===== src/rtl/fetch_unit.sv =====
// -----------------------------------------------------------------------------
// fetch_unit
//
// Instruction fetch stage of the 16-bit RISC core.  It reads the current PC,
// issues a request/acknowledge read to instruction memory, and buffers the
// returned {pc, instr} pairs in a small circular FIFO for decode.  It steers
// the PC unit through a 2-bit control word and a latched load target, and it
// handles branch flushes.  A flush never abandons a memory request: if the
// request is still open, the response is waited for and then thrown away.
//
// Ports
//   i_clk, i_rst          clock (posedge), asynchronous active-high reset
//   i_pc                  current PC from the PC unit (it updates on negedge)
//   o_pc_ctrl             PC unit control: 00 hold, 01 +1, 10 load, 11 clear
//   o_pc_target           latched branch target for the PC unit load
//   i_flush               single-cycle branch-taken pulse from execute
//   i_flush_target        branch target, sampled only while i_flush=1
//   o_imem_req/o_imem_addr  memory read request and address
//   i_imem_ack/i_imem_rdata memory read data valid and instruction word
//   o_instr_valid/o_instr/o_instr_pc  FIFO head toward decode
//   i_instr_ready         decode accepts the head
//   o_dbg_state           current FSM state encoding, for observation
//
// Handshakes
//   Decode side: the head transfers on a posedge where o_instr_valid and
//   i_instr_ready are both 1.  While o_instr_valid=1 and i_instr_ready=0 the
//   head (o_instr, o_instr_pc) holds still.  Memory side: o_imem_req stays 1
//   with a constant o_imem_addr until the posedge that samples i_imem_ack=1;
//   ack may arrive in the same cycle as the request or in any later cycle.
// -----------------------------------------------------------------------------
module fetch_unit #(
    parameter int DATA_W     = 16,
    parameter int FIFO_DEPTH = 2
) (
    input  logic              i_clk,
    input  logic              i_rst,
    input  logic [DATA_W-1:0] i_pc,
    output logic [1:0]        o_pc_ctrl,
    output logic [DATA_W-1:0] o_pc_target,
    input  logic              i_flush,
    input  logic [DATA_W-1:0] i_flush_target,
    output logic              o_imem_req,
    output logic [DATA_W-1:0] o_imem_addr,
    input  logic              i_imem_ack,
    input  logic [DATA_W-1:0] i_imem_rdata,
    output logic              o_instr_valid,
    output logic [DATA_W-1:0] o_instr,
    output logic [DATA_W-1:0] o_instr_pc,
    input  logic              i_instr_ready,
    output logic [2:0]        o_dbg_state
);

    localparam int PTR_W = $clog2(FIFO_DEPTH);
    localparam int CNT_W = PTR_W + 1;
    localparam logic [CNT_W-1:0] DEPTH_C = CNT_W'(FIFO_DEPTH);

    typedef enum logic [2:0] {
        S_RST        = 3'd0,
        S_REQ        = 3'd1,
        S_ADV        = 3'd2,
        S_WAIT_SPACE = 3'd3,
        S_DROP       = 3'd4,
        S_LOAD       = 3'd5
    } state_t;

    state_t state;
    state_t next_state;

    logic             capture_addr;
    logic             flush_act;
    logic             push;
    logic             pop;
    logic             slot_free;

    logic [PTR_W-1:0] rd_ptr;
    logic [PTR_W-1:0] wr_ptr;
    logic [CNT_W-1:0] count;
    logic [DATA_W-1:0] pc_mem    [FIFO_DEPTH];
    logic [DATA_W-1:0] instr_mem [FIFO_DEPTH];

    // Flushes are ignored while the PC unit is still being cleared.
    assign flush_act = i_flush && (state != S_RST);

    assign o_instr_valid = (count != '0);
    // A flush discards whatever decode takes in the same cycle.
    assign pop  = o_instr_valid && i_instr_ready && !flush_act;
    assign push = (state == S_REQ) && i_imem_ack && !flush_act;
    // A slot counts as free if this cycle's pop makes room.
    assign slot_free = (count < DEPTH_C) || pop;

    // ---------------------------------------------------------------- state reg
    always_ff @(posedge i_clk or posedge i_rst) begin
        if (i_rst) begin
            state <= S_RST;
        end else begin
            state <= next_state;
        end
    end

    // ---------------------------------------------------------------- next state
    always_comb begin
        next_state   = state;
        capture_addr = 1'b0;
        case (state)
            S_RST: begin
                next_state   = S_REQ;
                capture_addr = 1'b1;
            end
            S_REQ: begin
                if (flush_act) begin
                    next_state = i_imem_ack ? S_LOAD : S_DROP;
                end else if (i_imem_ack) begin
                    next_state = S_ADV;
                end
            end
            S_ADV, S_LOAD: begin
                if (flush_act) begin
                    next_state = S_LOAD;
                end else if (slot_free) begin
                    next_state   = S_REQ;
                    capture_addr = 1'b1;
                end else begin
                    next_state = S_WAIT_SPACE;
                end
            end
            S_WAIT_SPACE: begin
                if (flush_act) begin
                    next_state = S_LOAD;
                end else if (slot_free) begin
                    next_state   = S_REQ;
                    capture_addr = 1'b1;
                end
            end
            S_DROP: begin
                // The open request must complete; its data is discarded.
                if (i_imem_ack) begin
                    next_state = S_LOAD;
                end
            end
            default: begin
                next_state = S_RST;
            end
        endcase
    end

    // ---------------------------------------------------------------- outputs
    always_comb begin
        o_pc_ctrl  = 2'b00;
        o_imem_req = 1'b0;
        case (state)
            S_RST:  o_pc_ctrl  = 2'b11;
            S_ADV:  o_pc_ctrl  = 2'b01;
            S_LOAD: o_pc_ctrl  = 2'b10;
            S_REQ:  o_imem_req = 1'b1;
            S_DROP: o_imem_req = 1'b1;
            default: begin
                o_pc_ctrl  = 2'b00;
                o_imem_req = 1'b0;
            end
        endcase
    end

    assign o_dbg_state = state;

    // Request address and branch target registers.  i_pc is settled at every
    // posedge because the PC unit acts on the preceding negedge.
    always_ff @(posedge i_clk or posedge i_rst) begin
        if (i_rst) begin
            o_imem_addr <= '0;
            o_pc_target <= '0;
        end else begin
            if (capture_addr) begin
                o_imem_addr <= i_pc;
            end
            if (flush_act) begin
                o_pc_target <= i_flush_target;
            end
        end
    end

    // ---------------------------------------------------------------- FIFO
    always_ff @(posedge i_clk or posedge i_rst) begin
        if (i_rst) begin
            rd_ptr <= '0;
            wr_ptr <= '0;
            count  <= '0;
        end else if (flush_act) begin
            rd_ptr <= '0;
            wr_ptr <= '0;
            count  <= '0;
        end else begin
            if (push) begin
                wr_ptr <= wr_ptr + PTR_W'(1);
            end
            if (pop) begin
                rd_ptr <= rd_ptr + PTR_W'(1);
            end
            case ({push, pop})
                2'b10:   count <= count + CNT_W'(1);
                2'b01:   count <= count - CNT_W'(1);
                default: count <= count;
            endcase
        end
    end

    // Storage needs no reset: the head outputs are gated by valid.
    always_ff @(posedge i_clk) begin
        if (push) begin
            pc_mem[wr_ptr]    <= o_imem_addr;
            instr_mem[wr_ptr] <= i_imem_rdata;
        end
    end

    assign o_instr    = o_instr_valid ? instr_mem[rd_ptr] : '0;
    assign o_instr_pc = o_instr_valid ? pc_mem[rd_ptr]    : '0;

endmodule

===== config.mk =====
export PLATFORM = ihp-sg13g2
export DESIGN_NAME = fetch_unit
export DESIGN_NICKNAME = d
export VERILOG_FILES = /design/src/rtl/fetch_unit.sv
export SDC_FILE = /design/constraint.sdc
export NUM_CORES = 1
export LEC_CHECK = 0
export BUFFER_PORTS_ARGS = -buffer_cell sg13g2_buf_4
export CORE_AREA = 35 35 161 164
export CTS_CLUSTER_DIAMETER = 120
export DETAILED_ROUTE_END_ITERATION = 10
export DIE_AREA = 0 0 196 199
export PLACE_DENSITY = 0.81
export RECOVER_POWER = 50
export SYNTH_ARGS = -nofsm -noshare
export SYNTH_HDL_FRONTEND = slang
export SYNTH_SLANG_ARGS = --single-unit

===== constraint.sdc =====
create_clock -name i_clk -period 1.4 [get_ports i_clk]
set_input_delay 0.21 -clock i_clk [delete_from_list [all_inputs] [get_ports i_clk]]
set_output_delay 0.21 -clock i_clk [all_outputs]
set_load 0.01 [all_outputs]

=== Word level (Yosys, flattened, before mapping) ===
Memories as Yosys holds them, arrays and structs flattened.
Cells that the tools add are included.

* Register bits: 39
* Memory bits (writable): 64
* Input bits: 53
* Output and inout port bits: 71
* Word-level logic and storage cells: 64
* Memories: 2

{| class="wikitable"
|+ Memories
! name !! words !! width !! rd ports !! clocked after memory_dff !! write ports !! line !! source
|-
| instr_mem || 2 || 16 || 1 || 0 || 1 || 79 || <nowiki>logic [DATA_W-1:0] instr_mem [FIFO_DEPTH];</nowiki>
|-
| pc_mem || 2 || 16 || 1 || 0 || 1 || 78 || <nowiki>logic [DATA_W-1:0] pc_mem [FIFO_DEPTH];</nowiki>
|}

* Add/subtract/negate cells: 4
* Order comparisons: 1
* Eq/ne operators: 10
* Muxes and demuxes: 24
* Reductions and logical operators: 17

{| class="wikitable"
|+ Operators by type and width
! kind !! number
|-
| $mux W16 || 2
|-
| $mux W3 || 6
|-
| $pmux W3 S5 || 1
|-
| $mux W1 || 10
|-
| $eq A3 B2 Y1 const B || 2
|-
| $eq A3 B3 Y1 const B || 2
|-
| $ne A3 B3 Y1 const B || 2
|-
| $pmux W2 S3 || 1
|-
| $reduce_bool A2 Y1 || 3
|-
| $reduce_bool A3 Y1 || 2
|-
| $logic_and A1 B1 Y1 || 5
|-
| $mux W2 || 2
|-
| $pmux W2 S2 || 1
|-
| $reduce_or A2 Y1 || 2
|-
| $eq A3 B1 Y1 const B || 1
|-
| $logic_not A3 Y1 || 1
|-
| $reduce_and A3 Y1 || 1
|-
| $reduce_or A3 Y1 || 1
|-
| $add A1 B1 Y1 const B || 2
|-
| $add A2 B1 Y2 const B || 1
|-
| $eq A2 B1 Y1 const B || 1
|-
| $eq A2 B2 Y1 const B || 1
|-
| $lt A2 B2 Y1 const B || 1
|-
| $ne A2 B2 Y1 const B || 1
|-
| other kinds (4) || 4
|}

=== Depth between registers and ports, before layout ===
Gate-level depths: netlist of run 1.

* Depth after elaboration: 8
* Gate-level depth with buffers: 6
* Mapped depth without buffers: 5

=== Least setup slack after synthesis of run 1 ===
OpenSTA, ideal clock, no wires.

* Path kind: register to register
* Start point: reg state[0], in the netlist o_dbg_state[0]
* End point: mem pc_mem[0][10]
* Setup time: 0.122 ns
* Arrival time: 1.074 ns
* Data required time: 1.278 ns
* Setup slack: 0.204 ns
* Cell stages (with the launch flop): 6
* Buffers on the path: 2
* Period minus slack after synthesis: 1.196 ns
* Cells stage by stage: dfrbpq_1 -> nand3b_1 -> buf_4 -> nor4_2 -> buf_8 -> mux2_1

* Word-level cells in the longest chain between the ends: 6
* Elaborated cells on any way between the ends: 8
* Those cells by class: eq/ne: 1; mux: 2; reduce/logical: 5

{| class="wikitable"
|+ Ends and longest elaborated chain
! element !! line !! source
|-
| start, declared || 66 || <nowiki>state_t state;</nowiki>
|-
| start signal, assigned || 96 || <nowiki>state <= next_state;</nowiki>
|-
| $reduce_bool A3 Y1 || 82 || <nowiki>assign flush_act = i_flush && (state != S_RST);</nowiki>
|-
| $logic_and A1 B1 Y1 || 82 ||
|-
| $logic_not A1 Y1 || 87 || <nowiki>assign push = (state == S_REQ) && i_imem_ack && !flush_act;</nowiki>
|-
| $logic_and A1 B1 Y1 (*) || 87 ||
|-
| $mux W1 (*) || 208 || <nowiki>if (push) begin</nowiki>
|-
| $mux W1 (implied by the code) (*) || 209 || <nowiki>pc_mem[wr_ptr] <= o_imem_addr;</nowiki>
|-
| end, declared || 78 ||
|}

Every way passes the cells marked *; elsewhere a longest branch is shown, timed or not.

=== Worst setup path in the final report of run 1 ===
* Start point: reg rd_ptr
* End point: out o_instr_pc[0]

* Word-level cells in the longest chain between the ends: 2

{| class="wikitable"
|+ Ends and longest elaborated chain
! element !! line !! source
|-
| start, declared || 75 || <nowiki>logic [PTR_W-1:0] rd_ptr;</nowiki>
|-
| start signal, assigned || 196 || <nowiki>rd_ptr <= rd_ptr + PTR_W'(1);</nowiki>
|-
| $mem_v2 Z2 W16 || n/a ||
|-
| $mux W16 || 215 || <nowiki>assign o_instr_pc = o_instr_valid ? pc_mem[rd_ptr] : '0;</nowiki>
|-
| end, declared || 48 || <nowiki>output logic [DATA_W-1:0] o_instr_pc,</nowiki>
|}

No other way between the ends.

==> results of run 1 <==
==> flip-flops by register name (all words and copies together) (netlist names) <==
signal and count:
count 2, instr_mem 32, o_dbg_state 3, o_imem_addr 16, o_pc_target 16, pc_mem 32, rd_ptr 1, wr_ptr 1
==> worst max-delay path, stage by stage, from the launching register on <==
cell	delay (ns)
dfrbpq_2	0.21
buf_8	0.08
buf_4	0.09
buf_2	0.10
nand2b_1	0.09
a21oi_1	0.10
buf_4	0.12
==> final cells by class <==
cell class                      count  area, sq um
Clock buffer                       17          392
Sequential cell                   103         5050
Multi-Input combinational cell    236         3060
Clock inverter                      9         49.0
Inverter                            5         27.2
Timing Repair Buffer              173         2010
Fill cell                         663         4630
Tie cell                           64          464
==> timing repair <==
action                                  in CTS  in global routing
resized for setup                            9                 17
hold endpoints to repair                     0                  0
hold buffers                                 0                  0
endpoints found under the setup margin      31                 30
pin swaps                                    0                  2
setup buffers                                2                  3
gates cloned                                 0                  0
==> power groups by stage <==
stage                     clock network (mW)  logic (mW)  registers (mW)
after floorplan                            0        1.97            6.30
after global placement                     0        3.45            6.39
after detailed placement                   0        3.54            6.45
after CTS                               1.62        3.61            6.40
after global routing                    1.73        3.72            6.48
final                                   1.58        3.40            6.36
==> cells by family (layout without fill, tap and decap cells) <==
group                     count (synthesis)  count (layout)  synth area share [%]
AOI/OAI and AO/OA                        42              42                  4.58
and+or+nand+nor                          91              91                  9.43
DFF                                     103             103                  60.0
buffers and inverters                    27             204                  3.80
muxes                                    97              97                  21.0
other                                     1              64                0.0864
xor gates and xnor gates                  6               6                  1.04
==> worst max path at each step <==
stage / start / to / slack (ns) / cells after the start
finish: rd_ptr / o_instr_pc[0] / 0.06 / 6
global route: rd_ptr / o_instr_pc[0] / -0.01 / 6
CTS: rd_ptr / o_instr_pc[14] / 0.001 / 6
detailed placement: i_imem_ack / instr_mem[0][11] / 0.04 / 6
global placement: i_imem_ack / instr_mem[0][11] / 0.08 / 6
floorplan: o_dbg_state[0] / pc_mem[0][10] / 0.20 / 5
==> cell usage in the layout (no fill, tap or decap), drive strengths merged <==
| cell | n |
|---|---|
| nor2b | 4 |
| a21oi | 35 |
| nor2 | 9 |
| or3 | 1 |
| mux2 | 97 |
| xor2 | 2 |
| and3 | 1 |
| and2 | 3 |
| nand3b | 1 |
| dlygate4sd2 | 1 |
| o21ai | 5 |
| nor4 | 3 |
| dfrbpq | 103 |
| a22oi | 2 |
| nand2b | 32 |
| tiehi | 64 |
| nor3 | 1 |
| buf | 189 |
| nand3 | 1 |
| xnor2 | 4 |
| nand2 | 35 |
| inv | 14 |
==> metrics by stage <==
step | power [mW] | cell area [sq um] | utilization [%] | TNS, ns
5_1_grt | 11.9 | 11100 | 70.5 | -0.0568
6_report | 11.3 | 11100 | 70.5 | 0
3_5_place_dp | 9.99 | 10700 | 68.4 | 0
3_3_place_gp | 9.85 | 10700 | 68.4 | 0
4_1_cts | 11.6 | 11200 | 71.5 | 0
2_1_floorplan | 8.27 | 8860 | - | 0
==> layer usage <==
| metal | vias up | global-route usage, % | wire (microns) | part of all wire (%) |
|---|---|---|---|---|
| Metal1 | 1750 | - | - | - |
| Metal2 | 1428 | 14.4 | 9410 | 53 |
| Metal3 | 25 | 9.85 | 8110 | 46 |
| Metal4 | 0 | 0 | 96 | 0.55 |
| Metal5 | - | 0 | 0 | 0 |
==> qor.yml, run 1 <==
grt:
  grt_start_max_net_pins: 17
  antenna_found_initial: 0
  first_global_vias: 3509
  grt_pass1_wl_microns: 25800
  grt-ovfl-total: 0
  grt_util_all_layers_pct: 5.95
die:
  core-area_sq_mm: 0.0157
  n_tap_cell: 0
  die_w_microns: 196
  die_y_microns: 199
  rows: 33
  die-area_sq_mm: 0.0390
  pin_count: 124
  start_util_pct: 53.6
routing:
  viasPerCell: 5.28
  drt-initial-drc-count: 166
  via_count: 3203
  first_pass_iters: 4
  drt-total-wl_microns: 17600
  wl_per_cell_microns: 29.0
  drc_errors: 0
  ant_nets: 0
job:
  drv_cap: 0
cts:
  clock_path_buffers: 2
  clk_latency_ns: 0.34
  cts.sinks: 103
  root_buffer: "buf_4"
  cts-buffers-inserted: 17
  cts_tree: "done"
  cts-htree-levels: 4
  path_clk_slew_ns: 0.04
logic_synthesis:
  ys.flop_type: "dfrbpq_1"
  synth_top_area_share_pct: 60.0
  yosysMostFrequentCell: "dfrbpq_1"
  yosysTopAreaCell: "dfrbpq_1"
  synthCells: 367
  synth_common_cells: "103 x dfrbpq_1, 93 x mux2_1, 35 x a21oi_1"
  synthTopCellsByArea: "dfrbpq_1 60%, mux2_1 20%, a21oi_1 3.8%, nand2b_1 3.5%, nand2_1 2.8%"
  netlist_area_sq_mm: 0.00840
  ys_seq_elements: 103
  seq_area_frac_synth_pct: 60.0
  syn_area_per_cell_sq_um: 22.9
  ys_types: 27
  yosysWarnings: 1
cells_and_area:
  antenna_cells: 0
  drive_gt1_share_pct: 23.9
  syn_to_final_growth_pct: 31.6
  fin_nets: 653
  fin_cells: 607
placed_design:
  dp_hpwl_microns: 14600
  dp_cells: 576
  gp_congestion: 0.576
  place_ws_ns: 0.0423
  portBuffers: 123
setup_path:
  worstSetupPathType: "flip-flop to output port"
  r2r-end: "instr_mem[0][11]"
  critical_path_peak_fanout: 8
  crit_path_end_kind: "output port"
  ff2ff_path_depth: 5
  arrival_ns: 1.13
  timing.rr.start: "o_dbg_state[0]"
  required_ns: 1.19
  r2r_setup_slack_ns: 0.08
  start_kind: "flip-flop"
hold_path:
  min-delay-start: "i_pc[1]"
  hold_depth: 2
  min_path_type: "input pin to flip-flop"
  hold_end: "o_imem_addr[1]"
sta:
  report.final.slew_viol_count: 0
  fmax_mhz: 746
  drv_fanout: 1
  slew_headroom_pct: 90.2
  skew_ns: 0.00554
  setup_viol: 0
  min_period_ns: 1.34
  setup_ws_ns: 0.0600
  fin_hold_ws_ns: 0.0624
  rsz0062_at_grt: "true"
  fin_crit_sh_pct: 95.7
  worst_slew_pin_slew_ns: 0.246
  hold_viol_final: 0
status:
  status: "finished, violations left"
  violations: "max-fanout violations"
power_and_ir_drop:
  p_seq_share_pct: 56.1
  power_switching_mw: 2.71
  switching_share_pct: 23.9
  pwr-share-clk_pct: 13.9
  cellPowerDensity_mw_per_mm2: 1030
  combPwrFrac_pct: 30.0
  internal_power_mw: 8.64
  leakagePower_nw: 380
  ir_worst_vdd_mv: 21.4
No activity file was read; power rests on OpenSTA's default activity.
==> run 2: changes to the inputs <==
==> constraint.sdc (replaced) <==
create_clock -name i_clk -period 1.5 [get_ports i_clk]
set_input_delay 0.225 -clock i_clk [delete_from_list [all_inputs] [get_ports i_clk]]
set_output_delay 0.225 -clock i_clk [all_outputs]
set_load 0.01 [all_outputs]
==> run 2 against run 1 <==
The run still ends with max-fanout violations unresolved. Critical endpoint is now pc_mem[1][1]. Largest power group unchanged. Register-to-register slack gained 0.02 ns. Clock power shrank 8%. Hold slack improved by 0.017 ns. Critical path type is now flip-flop to flip-flop. Wire length fell by 0.86%.
==> qor.yml, run 2 (same netlist as run 1, synthesis figures left out) <==
routing:
  metal2_length_microns: 9280  # -1.4%
  drt-initial-drc-count: 139  # -16%
  via_count: 3180  # -0.72%
  route.metal3.wl_microns: 8110  # about the same
  ant_nets: 0  # unchanged
  metal4_wirelength_microns: 72  # -25%
  drt-total-wl_microns: 17500  # -0.86%
  first_pass_iters: 4  # unchanged
  viasPerCell: 5.33  # +0.94%
  wl_per_cell_microns: 29.2  # +0.80%
  drc_errors: 0  # unchanged
cts:
  cts-buffers-inserted: 17  # unchanged
  cts.sinks: 103  # unchanged
  clk_latency_ns: 0.33  # about the same
  root_buffer: "buf_4"
  cts_setup_buffers: 0  # -2
  cts-htree-levels: 4  # unchanged
  path_clk_slew_ns: 0.04  # about the same
  ctsHoldBuffers: 0  # unchanged
  clock_path_buffers: 2  # unchanged
  cts_tree: "done"
cells_and_area:
  final_common_cell: "dfrbpq_1"
  fin_cells: 597  # -1.6%
  drive_gt1_share_pct: 20.6  # -3.3 points
  fin_nets: 643  # -1.5%
  fill_cells: 695  # +4.8%
  layout_common_cells: "101 x dfrbpq_1, 93 x mux2_1, 87 x buf_4"
  antenna_cells: 0  # unchanged
  syn_to_final_growth_pct: 29.1
  top_regs: "instr_mem (32), pc_mem (32)"
setup_path:
  arrival_ns: 1.61  # +0.48 ns
  slowest_delay_ns: 0.25  # +0.04 ns
  path_buf_inv: 2  # -2
  start_kind: "flip-flop"
  required_ns: 1.72  # +0.53 ns
  crit_path_end_kind: "flip-flop"
  startpoint: "o_dbg_state[1]"
  critical_path_peak_fanout: 8  # unchanged
  crit_chain: "nand3b_1 > nor4_1 > buf_8 > buf_1 > mux2_2"
  cp_slowest_cell: "nand3b_1"
  worstSetupPathType: "flip-flop to flip-flop"
  timing.rr.start: "o_dbg_state[1]"
  cp_top_family: "simple AND/OR/NAND/NOR gates"
status:
  violations: "max-fanout violations"
  status: "finished, violations left"
grt:
  antenna_found_initial: 0  # unchanged
  grt_pass1_wl_microns: 25800  # +0.19%
  first_global_vias: 3523  # +0.40%
  grt-ovfl-total: 0  # unchanged
  grt_util_all_layers_pct: 5.95  # about the same
  grt_start_max_net_pins: 17  # unchanged
power_and_ir_drop:
  switching_share_pct: 23.6  # -0.28 points
  power_mw: 10.4  # -8.5%
  power_switching_mw: 2.45  # -9.5%
  p_seq_share_pct: 57.3  # +1.2 points
  combPwrFrac_pct: 28.7  # -1.3 points
  ir_worst_vdd_mv: 13.5  # -37%
  pwr-share-clk_pct: 14.1  # +0.2 points
  cellPowerDensity_mw_per_mm2: 957  # -6.7%
  internal_power_mw: 7.93  # -8.1%
  leakagePower_nw: 387  # +1.8%
placed_design:
  portBuffers: 123  # unchanged
  gp_congestion: 0.576  # about the same
  dp_cells: 571  # -0.87%
  dp_hpwl_microns: 14500  # -0.44%
sta:
  fin_crit_sh_pct: 93.2
  hold_viol_final: 0  # unchanged
  setup_viol: 0  # unchanged
  min_period_ns: 1.40
  report.final.slew_viol_count: 0  # unchanged
  fmax_mhz: 716
  drv_fanout: 1  # unchanged
  tns_ns: 0  # unchanged
  slew_headroom_pct: 90.6  # +0.38 points
  worst_slew_pin_slew_ns: 0.236  # -0.00946 ns
  fin_hold_ws_ns: 0.0793  # +0.0169 ns
  skew_ns: 0.00361  # -0.00192 ns
  rsz0062_at_grt: "true"
die:
  die_w_microns: 196  # unchanged
  n_tap_cell: 0  # unchanged
  die_y_microns: 199  # unchanged
  die-area_sq_mm: 0.0390  # unchanged
  rows: 33  # unchanged
  core-area_sq_mm: 0.0157  # unchanged
  start_util_pct: 53.6  # unchanged
  pin_count: 124  # unchanged
hold_path:
  min_path_type: "input pin to flip-flop"
  min-delay-start: "i_pc[1]"
job:
  drv_cap: 0  # unchanged
==> run 2: changes by cell type in the layout (fill, tap and decap cells not counted), sizes merged <==
cell and delta:
buf -10
==> run 2: path summary, 6_finish.rpt <==
| path | end | slack (ns) | depth (start not counted) |
|---|---|---|---|
| worst max-delay path | pc_mem[1][1] | 0.10 | 5 |
| worst min-delay path | o_imem_addr[1] | 0.08 | 2 |
| worst max register to register | pc_mem[1][1] | 0.10 | 5 |
| worst min register to register | o_pc_target[6] | 0.32 | 1 |
| max in group asynchronous | o_imem_addr[9] | 0.70 | 4 |
| min in group asynchronous | o_dbg_state[1] | 0.40 | 2 |
==> run 2: layer usage <==
metal | up-vias | part of all wire (%) | track usage [%]
Metal1 | 1729 | - | -
Metal4 | 0 | 0.41 | 0
Metal3 | 20 | 46 | 9.98
Metal2 | 1431 | 53 | 14.2
Metal5 | - | 0 | 0
==> run 2: stage by stage <==
step           setup WS, ns  utilization (%)  instance area [sq um]
4_1_cts              0.0152             71.0                  11100
6_report              0.103             69.2                  10900
5_1_grt            -0.00411             69.2                  10900
3_5_place_dp          0.121             68.1                  10700
3_3_place_gp          0.141             68.1                  10700
2_1_floorplan         0.304                -                   8860
==> run 2: repair_timing <==
item	CTS	global route
endpoints found under the setup margin	10	19
pin swaps	0	0
resized for setup	3	4
==> run 2: area by class of cell <==
cell class,count,area (sq um),area share [%]
sequential,103,5050,46.5
multi-input combinational,236,3020,27.8
timing repair buffer,163,1850,17.0
tie,64,464,4.28
clock buffer,17,392,3.61
clock inverter,9,49.0,0.452
inverter,5,27.2,0.251
==> run 2: power by group through the flow <==
stage	clock, mW	sequential (mW)	combinational (mW)
2_1_floorplan	0	5.88	1.84
3_3_place_gp	0	5.97	3.19
3_5_place_dp	0	6.02	3.27
4_1_cts	1.50	5.98	3.30
5_1_grt	1.60	6.06	3.26
6_report	1.46	5.95	2.98
==> run 3: changes to the inputs <==
--- a/config.mk
+++ b/config.mk
@@ -6,12 +6,13 @@
 export NUM_CORES = 1
 export LEC_CHECK = 0
 export BUFFER_PORTS_ARGS = -buffer_cell sg13g2_buf_4
+export CAP_MARGIN = 20
 export CORE_AREA = 35 35 161 164
+export CTS_BUF_LIST = sg13g2_buf_16
 export CTS_CLUSTER_DIAMETER = 120
 export DETAILED_ROUTE_END_ITERATION = 10
 export DIE_AREA = 0 0 196 199
 export PLACE_DENSITY = 0.81
-export RECOVER_POWER = 50
 export SYNTH_ARGS = -nofsm -noshare
 export SYNTH_HDL_FRONTEND = slang
 export SYNTH_SLANG_ARGS = --single-unit
==> run 3 against run 2 <==
The flow still finishes with violations (max-fanout violations). Clock skew about the same. Die area unchanged. Hold slack improved by 0.13 ns. Setup slack better by 0.041 ns. Sequential power barely moved. Clock power increased by 66%.
==> qor.yml, run 3 (same netlist as run 1, synthesis figures left out) <==
setup_path:
  crit_chain: "buf_1 > buf_1 > nand2_1 > a21oi_1 > buf_4"
  worstSetupPathType: "flip-flop to output port"
  arrival_ns: 1.13  # -0.48 ns
  crit_path_end_kind: "output port"
  cp_top_family: "buffers and inverters"
  path_buf_inv: 3  # +1
  start_kind: "flip-flop"
  required_ns: 1.27  # -0.45 ns
  cp_slowest_cell: "dfrbpq_1"
  slowest_delay_ns: 0.27  # +0.02 ns
  cp_common_cell: "buf_1"
  critical_path_peak_fanout: 8  # unchanged
cts:
  cts.sinks: 103  # unchanged
  cts-htree-levels: 4  # unchanged
  cts-buffers-inserted: 17  # unchanged
  ctsHoldBuffers: 0  # unchanged
  cts_setup_buffers: 0  # unchanged
  cts_tree: "done"
  clk_latency_ns: 0.21  # -0.12 ns
  path_clk_slew_ns: 0.03  # about the same
  clock_path_buffers: 2  # unchanged
  root_buffer: "buf_16"
cells_and_area:
  drive_gt1_share_pct: 26.5  # +5.9 points
  post-route-util_pct: 73.4  # +4.2 points
  syn_to_final_growth_pct: 37.0
  final_common_cell: "buf_4"
  layout_common_cells: "123 x buf_4, 103 x dfrbpq_1, 93 x mux2_1"
  antenna_cells: 0  # unchanged
  fin_area_sq_mm: 0.0115  # +6.1%
  top_regs: "instr_mem (32), pc_mem (32)"
  fin_nets: 643  # unchanged
routing:
  ant_nets: 0  # unchanged
  viasPerCell: 5.26  # -1.3%
  first_pass_iters: 4  # unchanged
  drc_errors: 0  # unchanged
  wl_per_cell_microns: 29.2  # -0.28%
  drt-total-wl_microns: 17400  # -0.28%
  drt-initial-drc-count: 121  # -13%
  via_count: 3139  # -1.3%
die:
  n_tap_cell: 0  # unchanged
  start_util_pct: 53.6  # unchanged
  core-area_sq_mm: 0.0157  # unchanged
  die-area_sq_mm: 0.0390  # unchanged
  die_w_microns: 196  # unchanged
  rows: 33  # unchanged
  die_y_microns: 199  # unchanged
  pin_count: 124  # unchanged
power_and_ir_drop:
  power_switching_mw: 2.60  # +6.3%
  internal_power_mw: 9.02  # +14%
  pwr-share-clk_pct: 20.8  # +6.7 points
  ir_worst_vdd_mv: 14.5  # +7.1%
  cellPowerDensity_mw_per_mm2: 1010  # +5.5%
  power_mw: 11.6  # +12%
  leakagePower_nw: 371  # -4.2%
  p_seq_share_pct: 51.4  # -5.9 points
  combPwrFrac_pct: 27.7  # -1.0 points
  switching_share_pct: 22.4  # -1.2 points
sta:
  skew_ns: 0.00356  # -0.0000541 ns
  hold_viol_final: 0  # unchanged
  report.final.slew_viol_count: 0  # unchanged
  drv_fanout: 1  # unchanged
  fmax_mhz: 738  # +3.1%
  worst_slew_pin_slew_ns: 0.239  # +0.00301 ns
  min_period_ns: 1.36  # -0.0414 ns
  fin_crit_sh_pct: 90.4  # -2.8 points
  slew_headroom_pct: 90.5  # -0.12 points
  rsz0062_at_grt: "false"
  tns_ns: 0  # unchanged
  setup_viol: 0  # unchanged
placed_design:
  gp_congestion: 0.576  # unchanged
  portBuffers: 123  # unchanged
  dp_hpwl_microns: 14500  # unchanged
  placed_area_sq_mm: 0.0107  # unchanged
status:
  violations: "max-fanout violations"
  status: "finished, violations left"
job:
  drv_cap: 0  # unchanged
grt:
  grt_start_max_net_pins: 17  # unchanged
  grt-ovfl-total: 0  # unchanged
  grt_pass1_wl_microns: 25700  # -0.67%
  grt_util_all_layers_pct: 5.92  # -0.030 points
  first_global_vias: 3495  # -0.79%
  antenna_found_initial: 0  # unchanged
hold_path:
  min_path_type: "input pin to flip-flop"
[run 3: cell types whose count changed in the layout (fill, tap and decap cells not counted), sizes merged]
cell	previous run	this run
buf	179	180
dlygate4sd2	1	0
[run 3: area by class of cell]
cell class | instances | area [sq um]
inverter | 5 | 27.2
tie | 64 | 464
clock inverter | 9 | 49.0
timing repair buffer | 163 | 2120
sequential | 103 | 5050
multi-input combinational | 236 | 3040
clock buffer | 17 | 771
fill | 619 | 4170
[run 3: what timing repair did]
action | CTS | global route
gates resized for setup | 0 | 1
setup endpoints to repair | 0 | 6
hold endpoints to repair | 0 | 0
[run 3: worst paths after layout]
path,from,end,slack [ns],depth (start not counted)
hold / removal,i_pc[1],o_imem_addr[1],0.20,2
setup reg to reg,o_dbg_state[1],pc_mem[1][1],0.18,5
min in group asynchronous,i_rst,o_dbg_state[1],0.37,2
max in group asynchronous,i_rst,o_imem_addr[9],0.73,4
hold reg to reg,instr_mem[1][13],instr_mem[1][13],0.31,1
setup / recovery,rd_ptr,o_instr[6],0.14,5
[run 3: power groups by stage]
stage                     clock network [mW]  logic [mW]  registers, mW
after global routing                    2.55        3.51           6.09
after floorplan                            0        1.84           5.88
final                                   2.42        3.22           5.98
after global placement                     0        3.19           5.97
after CTS                               2.46        3.29           5.99
after detailed placement                   0        3.27           6.02
[run 3: through the flow]
step                      hold slack (ns)  worst slack, ns  std cells
after detailed placement            0.310            0.121        571
after floorplan                     0.295            0.304        430
after global placement              0.308            0.141        571
final                               0.204            0.144        597
after global routing                0.182           0.0159        597
after CTS                           0.185           0.0723        597
[run 3: layer usage]
metal,vias up,global-route usage [%],routed length (microns)
Metal4,0,0,81
Metal2,1391,14.0,9280
Metal5,-,0,0
Metal3,20,10.1,8050
Metal1,1728,-,-
[run 3: worst register-to-register path, stage by stage (launching register included)]
cell and delay (ns):
dfrbpq_1 0.23, nand3b_1 0.26, nor4_2 0.16, buf_8 0.13, buf_1 0.20, mux2_2 0.22
